[src/rtl/commit_trace_buffer.sv]
// Commit trace buffer: samples the core's retire stream into a FIFO under
// arm/trigger/limit control and drains it through a valid/ready reader port.
module commit_trace_buffer #(
  parameter int unsigned DEPTH         = 16,
  parameter bit          STALL_ON_FULL = 1'b0,
  parameter int unsigned SEQ_W         = 16
) (
  input  logic                     clk,
  input  logic                     rst,
  input  logic                     arm,
  input  logic                     trig_en,
  input  logic [31:0]              trig_pc,
  input  logic [15:0]              capture_limit,
  input  logic                     commit_valid,
  input  logic [31:0]              commit_pc,
  input  logic [31:0]              commit_instr,
  input  logic [4:0]               commit_rd,
  input  logic                     commit_we,
  input  logic [31:0]              commit_wdata,
  output logic                     trace_valid,
  input  logic                     trace_ready,
  output logic [SEQ_W-1:0]         trace_seq,
  output logic [31:0]              trace_pc,
  output logic [31:0]              trace_instr,
  output logic [4:0]               trace_rd,
  output logic                     trace_we,
  output logic [31:0]              trace_wdata,
  output logic                     stall_req,
  output logic [1:0]               state,
  output logic [15:0]              drop_cnt,
  output logic [$clog2(DEPTH):0]   level
);

  localparam int unsigned PTR_W = $clog2(DEPTH);
  localparam int unsigned LVL_W = PTR_W + 1;

  typedef enum logic [1:0] {
    S_IDLE    = 2'b00,
    S_ARMED   = 2'b01,
    S_CAPTURE = 2'b10,
    S_DONE    = 2'b11
  } state_e;

  typedef struct packed {
    logic [SEQ_W-1:0] seq;
    logic [31:0]      pc;
    logic [31:0]      instr;
    logic [4:0]       rd;
    logic             we;
    logic [31:0]      wdata;
  } entry_t;

  state_e           state_q, state_d;
  entry_t           mem_q [DEPTH];
  logic [PTR_W-1:0] wr_ptr_q, wr_ptr_d;
  logic [PTR_W-1:0] rd_ptr_q, rd_ptr_d;
  logic [LVL_W-1:0] level_q, level_d;
  logic [SEQ_W-1:0] seq_q, seq_d;
  logic [15:0]      obs_q, obs_d;
  logic [15:0]      drop_q, drop_d;
  logic             valid_q, valid_d;
  logic             stall_q, stall_d;

  logic   full_c;
  logic   pop_c;
  logic   trig_hit_c;
  logic   capture_c;
  logic   push_ok_c;
  entry_t wr_entry_c;

  // Capture qualification; arm suppresses any same-cycle commit or pop.
  always_comb begin
    full_c     = (level_q == LVL_W'(DEPTH));
    pop_c      = valid_q && trace_ready;
    trig_hit_c = !trig_en || (commit_pc == trig_pc);
    capture_c  = !arm && commit_valid &&
                 (((state_q == S_ARMED) && trig_hit_c) || (state_q == S_CAPTURE));
    push_ok_c  = capture_c && (!full_c || pop_c);
    wr_entry_c = '{seq: seq_q, pc: commit_pc, instr: commit_instr,
                   rd: commit_rd, we: commit_we, wdata: commit_wdata};
  end

  always_comb begin
    state_d  = state_q;
    wr_ptr_d = wr_ptr_q;
    rd_ptr_d = rd_ptr_q;
    level_d  = level_q;
    seq_d    = seq_q;
    obs_d    = obs_q;
    drop_d   = drop_q;
    if (arm) begin
      state_d  = S_ARMED;
      wr_ptr_d = '0;
      rd_ptr_d = '0;
      level_d  = '0;
      seq_d    = '0;
      obs_d    = '0;
      drop_d   = '0;
    end else begin
      if (capture_c) begin
        seq_d = seq_q + SEQ_W'(1);
        obs_d = obs_q + 16'd1;
        // The commit that reaches the limit is still captured.
        if ((capture_limit != 16'd0) && (obs_d == capture_limit)) begin
          state_d = S_DONE;
        end else begin
          state_d = S_CAPTURE;
        end
        if (!push_ok_c && (drop_q != 16'hFFFF)) begin
          drop_d = drop_q + 16'd1;
        end
      end
      if (push_ok_c) begin
        wr_ptr_d = wr_ptr_q + PTR_W'(1);
      end
      if (pop_c) begin
        rd_ptr_d = rd_ptr_q + PTR_W'(1);
      end
      case ({push_ok_c, pop_c})
        2'b10:   level_d = level_q + LVL_W'(1);
        2'b01:   level_d = level_q - LVL_W'(1);
        default: level_d = level_q;
      endcase
    end
    valid_d = (level_d != '0);
    stall_d = STALL_ON_FULL && (state_d == S_CAPTURE) && (level_d == LVL_W'(DEPTH));
  end

  always_ff @(posedge clk or negedge rst) begin
    if (!rst) begin
      state_q  <= S_IDLE;
      wr_ptr_q <= '0;
      rd_ptr_q <= '0;
      level_q  <= '0;
      seq_q    <= '0;
      obs_q    <= '0;
      drop_q   <= '0;
      valid_q  <= 1'b0;
      stall_q  <= 1'b0;
    end else begin
      state_q  <= state_d;
      wr_ptr_q <= wr_ptr_d;
      rd_ptr_q <= rd_ptr_d;
      level_q  <= level_d;
      seq_q    <= seq_d;
      obs_q    <= obs_d;
      drop_q   <= drop_d;
      valid_q  <= valid_d;
      stall_q  <= stall_d;
    end
  end

  // Storage; a full-plus-pop write lands in the slot being vacated.
  always_ff @(posedge clk or negedge rst) begin
    if (!rst) begin
      for (int i = 0; i < int'(DEPTH); i++) begin
        mem_q[i] <= '0;
      end
    end else if (push_ok_c) begin
      mem_q[wr_ptr_q] <= wr_entry_c;
    end
  end

  assign {trace_seq, trace_pc, trace_instr, trace_rd, trace_we, trace_wdata} = mem_q[rd_ptr_q];
  assign trace_valid = valid_q;
  assign stall_req   = stall_q;
  assign state       = state_q;
  assign drop_cnt    = drop_q;
  assign level       = level_q;

endmodule

[config.mk]
export PLATFORM = asap7
export DESIGN_NAME = commit_trace_buffer
export DESIGN_NICKNAME = d
export VERILOG_FILES = /design/src/rtl/commit_trace_buffer.sv
export SDC_FILE = /design/constraint.sdc
export NUM_CORES = 2
export LEC_CHECK = 0
export ABC_AREA = 0
export BUFFER_PORTS_ARGS = -buffer_cell BUFx2_ASAP7_75t_R
export CORE_UTILIZATION = 58
export CORNER = TC
export DETAILED_ROUTE_END_ITERATION = 8
export PLACE_DENSITY = 0.84
export SLEW_MARGIN = 20
export SYNTH_ARGS = -nofsm -noshare
export SYNTH_HDL_FRONTEND = slang
export SYNTH_SLANG_ARGS = --single-unit
[constraint.sdc]
# times in ps, capacitances in fF
create_clock -name clk -period 1065 [get_ports clk]
set_input_delay 53.25 -clock clk [delete_from_list [all_inputs] [get_ports clk]]
set_output_delay 53.25 -clock clk [all_outputs]
set_load 0.5 [all_outputs]
==> impl_metrics.env <==
export IMPL_fin_crit_ps=831
export IMPL_drt_iter0_drc=3790
export IMPL_overflow=0
export IMPL_fmax_mhz=1200
export IMPL_synth_most_common_cell="AO21x1"
export IMPL_cts_sinks=1952
export IMPL_hpwl_um=21000
export IMPL_fin_cells=13200
export IMPL_fillers=11900
export IMPL_cts_root_buf="BUFx16f"
export IMPL_cp_slowest_stage_delay_ps=118
export IMPL_powerDensity_nw_per_um2=3220
export IMPL_tns_ps=0
export IMPL_regArea_um2=740
export IMPL_insertion_delay_ps=108
export IMPL_slowest_stage="BUFx3"
export IMPL_dieArea_um2=2790
export IMPL_crit_family="buffers and inverters"
export IMPL_netlist_area_um2=1500
export IMPL_synth_largest_area_cell="DFFASRHQNx1"
export IMPL_io_pins=299
export IMPL_crit_buf_inv=4
export IMPL_multi_input_area_um2=642
export IMPL_synth_seq_cells=1952
export IMPL_pre_cts_ws_ps=334
export IMPL_endpoint_kind="primary output"
export IMPL_drive_gt1_frac=0.223
export IMPL_synth_common_cells="AO21x1 (1991), DFFASRHQNx1 (1952), NAND2x1 (1050)"
export IMPL_track_usage=0.164
export IMPL_r2r_start="wr_ptr_q[2]"
export IMPL_syn_area_per_cell_um2=0.139
export IMPL_seq_area_frac_synth=0.494
export IMPL_syn_inst=10700
export IMPL_setup_violations=0
export IMPL_hold_viol_final=0
export IMPL_clk_pin_slew_worst_paths_ps=17
export IMPL_wl_m4_um=7970
export IMPL_chipWidth_um=52.8
export IMPL_area_delta_synth_final_pct=10.7
export IMPL_antenna_cells=0
export IMPL_criticalPathCategory="flip-flop to primary output"
export IMPL_rows=187
export IMPL_crit_path_start_kind="flip-flop"
export IMPL_slew_limit_headroom=-0.272
export IMPL_gp_congestion=0.576
export IMPL_synth_cell_types=34
export IMPL_io_buffer_count=297
export IMPL_rr_endpoint="mem_q[1559]"
export IMPL_drtAntennaViolNets=0
export IMPL_peakVddDrop_mv=2.12
export IMPL_cts_hold_fix_buffers=319
export IMPL_yosys_area_top_type_share=0.494
export IMPL_clk_path_buf_depth=3
export IMPL_die_y_um=52.8
export IMPL_maxSlewViolCount=188
export IMPL_cp_data_arrival_time_ps=778
export IMPL_async_flop_share=1.00
export IMPL_top_layer="M6"
export IMPL_via_per_inst=8.42
export IMPL_violations="max-slew violations"
export IMPL_start_util=0.585
export IMPL_dr_pass1_iters=6
export IMPL_min_period_over_period=0.780
export IMPL_synth_warnings=1
export IMPL_drc=0
export IMPL_cts_max_level=3
export IMPL_leakagePower_uw=1.35
export IMPL_synth_ff_type="DFFASRHQNx1"
export IMPL_wl_m3_um=19800
export IMPL_maxCapViolations=0
export IMPL_wl_per_cell_um=2.96
export IMPL_rrSetupSlack_ps=421
export IMPL_status="finished with violations"
export IMPL_postCtsSetupRepairBufs=0
export IMPL_dp_cells=12700
export IMPL_vias=111000
export IMPL_wirelength_um=39200
export IMPL_grt_first_pass_wirelength_um=58100
export IMPL_crit_path_max_fanout=177
export IMPL_finalPower_uw=5350
export IMPL_cp_cell_sequence="BUFx3, BUFx10, BUFx3, OA211x2, AO21x1, OA21x2, AO21x1, BUFx2"
export IMPL_rr_worst_depth=8
export IMPL_grt_setup_unrepaired="false"
export IMPL_grt_max_degree=178
export IMPL_ys_top_cells_by_area="DFFASRHQNx1 (49%), AO21x1 (12%), OA211x2 (6.4%)"
export IMPL_m2Wirelength_um=10600
export IMPL_grt_pass1_vias=98800
export IMPL_cts_inserted_buffers=104
export IMPL_hold_path_class="input port to asynchronous set/reset pin"
export IMPL_setup_slack_ps=234
export IMPL_required_ps=1012
export IMPL_fin_skew_ps=13.1
export IMPL_final_nets=12700
export IMPL_worst_pin_slew_ps=407
export IMPL_finalCoreUtilization=0.648
export IMPL_core_area_um2=2560
export IMPL_cts_tree="done"
[cell families after synthesis]
kind of cell,after synthesis,synth area share
AOI/OAI and AO/OA,3384,0.222
adders and majority gates,1,0.000136
buffers and inverters,1933,0.0782
xor gates and xnor gates,56,0.00599
other,2,0.0000584
and+or+nand+nor,3417,0.200
DFF,1952,0.494
[power by group]
part | internal [uW] | total (uW) | leakage [uW] | switching (uW)
clock network | 1140 | 1930 | 0.0900 | 784
logic | 815 | 1550 | 0.925 | 737
registers | 1760 | 1870 | 0.338 | 111
total | 3720 | 5350 | 1.35 | 1630
[cell type report]
class / count / area share
clock inverters: 23 / 0.00191
multi-input cells: 6858 / 0.387
clock buffers: 165 / 0.0329
repair buffers: 791 / 0.0469
inverters: 931 / 0.0246
flip-flops and latches: 1952 / 0.446
well taps: 563 / 0.00989
tie cells: 1953 / 0.0515
[through the flow]
stage / hold WS [ps] / cell area (um2)
finish: 19.5 / 1660
global route: 13.3 / 1660
CTS: 0.580 / 1650
detailed placement: 57.2 / 1570
global placement: 56.3 / 1560
floorplan: 32.1 / 1580
[worst max path at each step]
stage,from,endpoint,depth (start not counted)
after CTS,rd_ptr_q[1],trace_instr[24],9
final,rd_ptr_q[1],trace_instr[28],8
after global placement,commit_pc[25],mem_q[274],11
after detailed placement,commit_pc[25],mem_q[1030],11
after floorplan,trig_pc[27],trace_valid,13
after global routing,rd_ptr_q[1],trace_instr[9],9
[worst min-delay path: cells and delay by family]
| family | cells | cell delay [ps] |
|---|---|---|
| buf+inv | 4 | 99 |
[layout by cell type, fill, tap and decap left out, drive strengths merged, types with 5 or more instances in the layout]
cell type	instances
OA211	828
AND2	541
INV	951
DFFASRHQN	1952
OR5	11
XNOR2	18
AO22	5
AND4	11
OR3	301
XOR2	38
AO21	1991
AND3	501
AOI21	114
OR2	78
OR4	26
BUF	956
NAND2	1050
AND5	9
NOR2	888
OAI21	98
OA21	341
TIEHI	1952
[routing by layer]
metal	vias to the layer above	GRT usage
M2	60700	0.394
M5	10	0.0237
M1	37300	-
M3	12600	0.344
M7	-	0
M6	0	0.000750
M4	806	0.0437
[sequential cells by signal (all words and copies together) (netlist names), 2 cells and up]
signal,count
drop_cnt,16
level,5
mem_q,1888
obs_q,16
rd_ptr_q,4
seq_q,16
state,2
wr_ptr_q,4
Power figures use the tool's default switching activity.
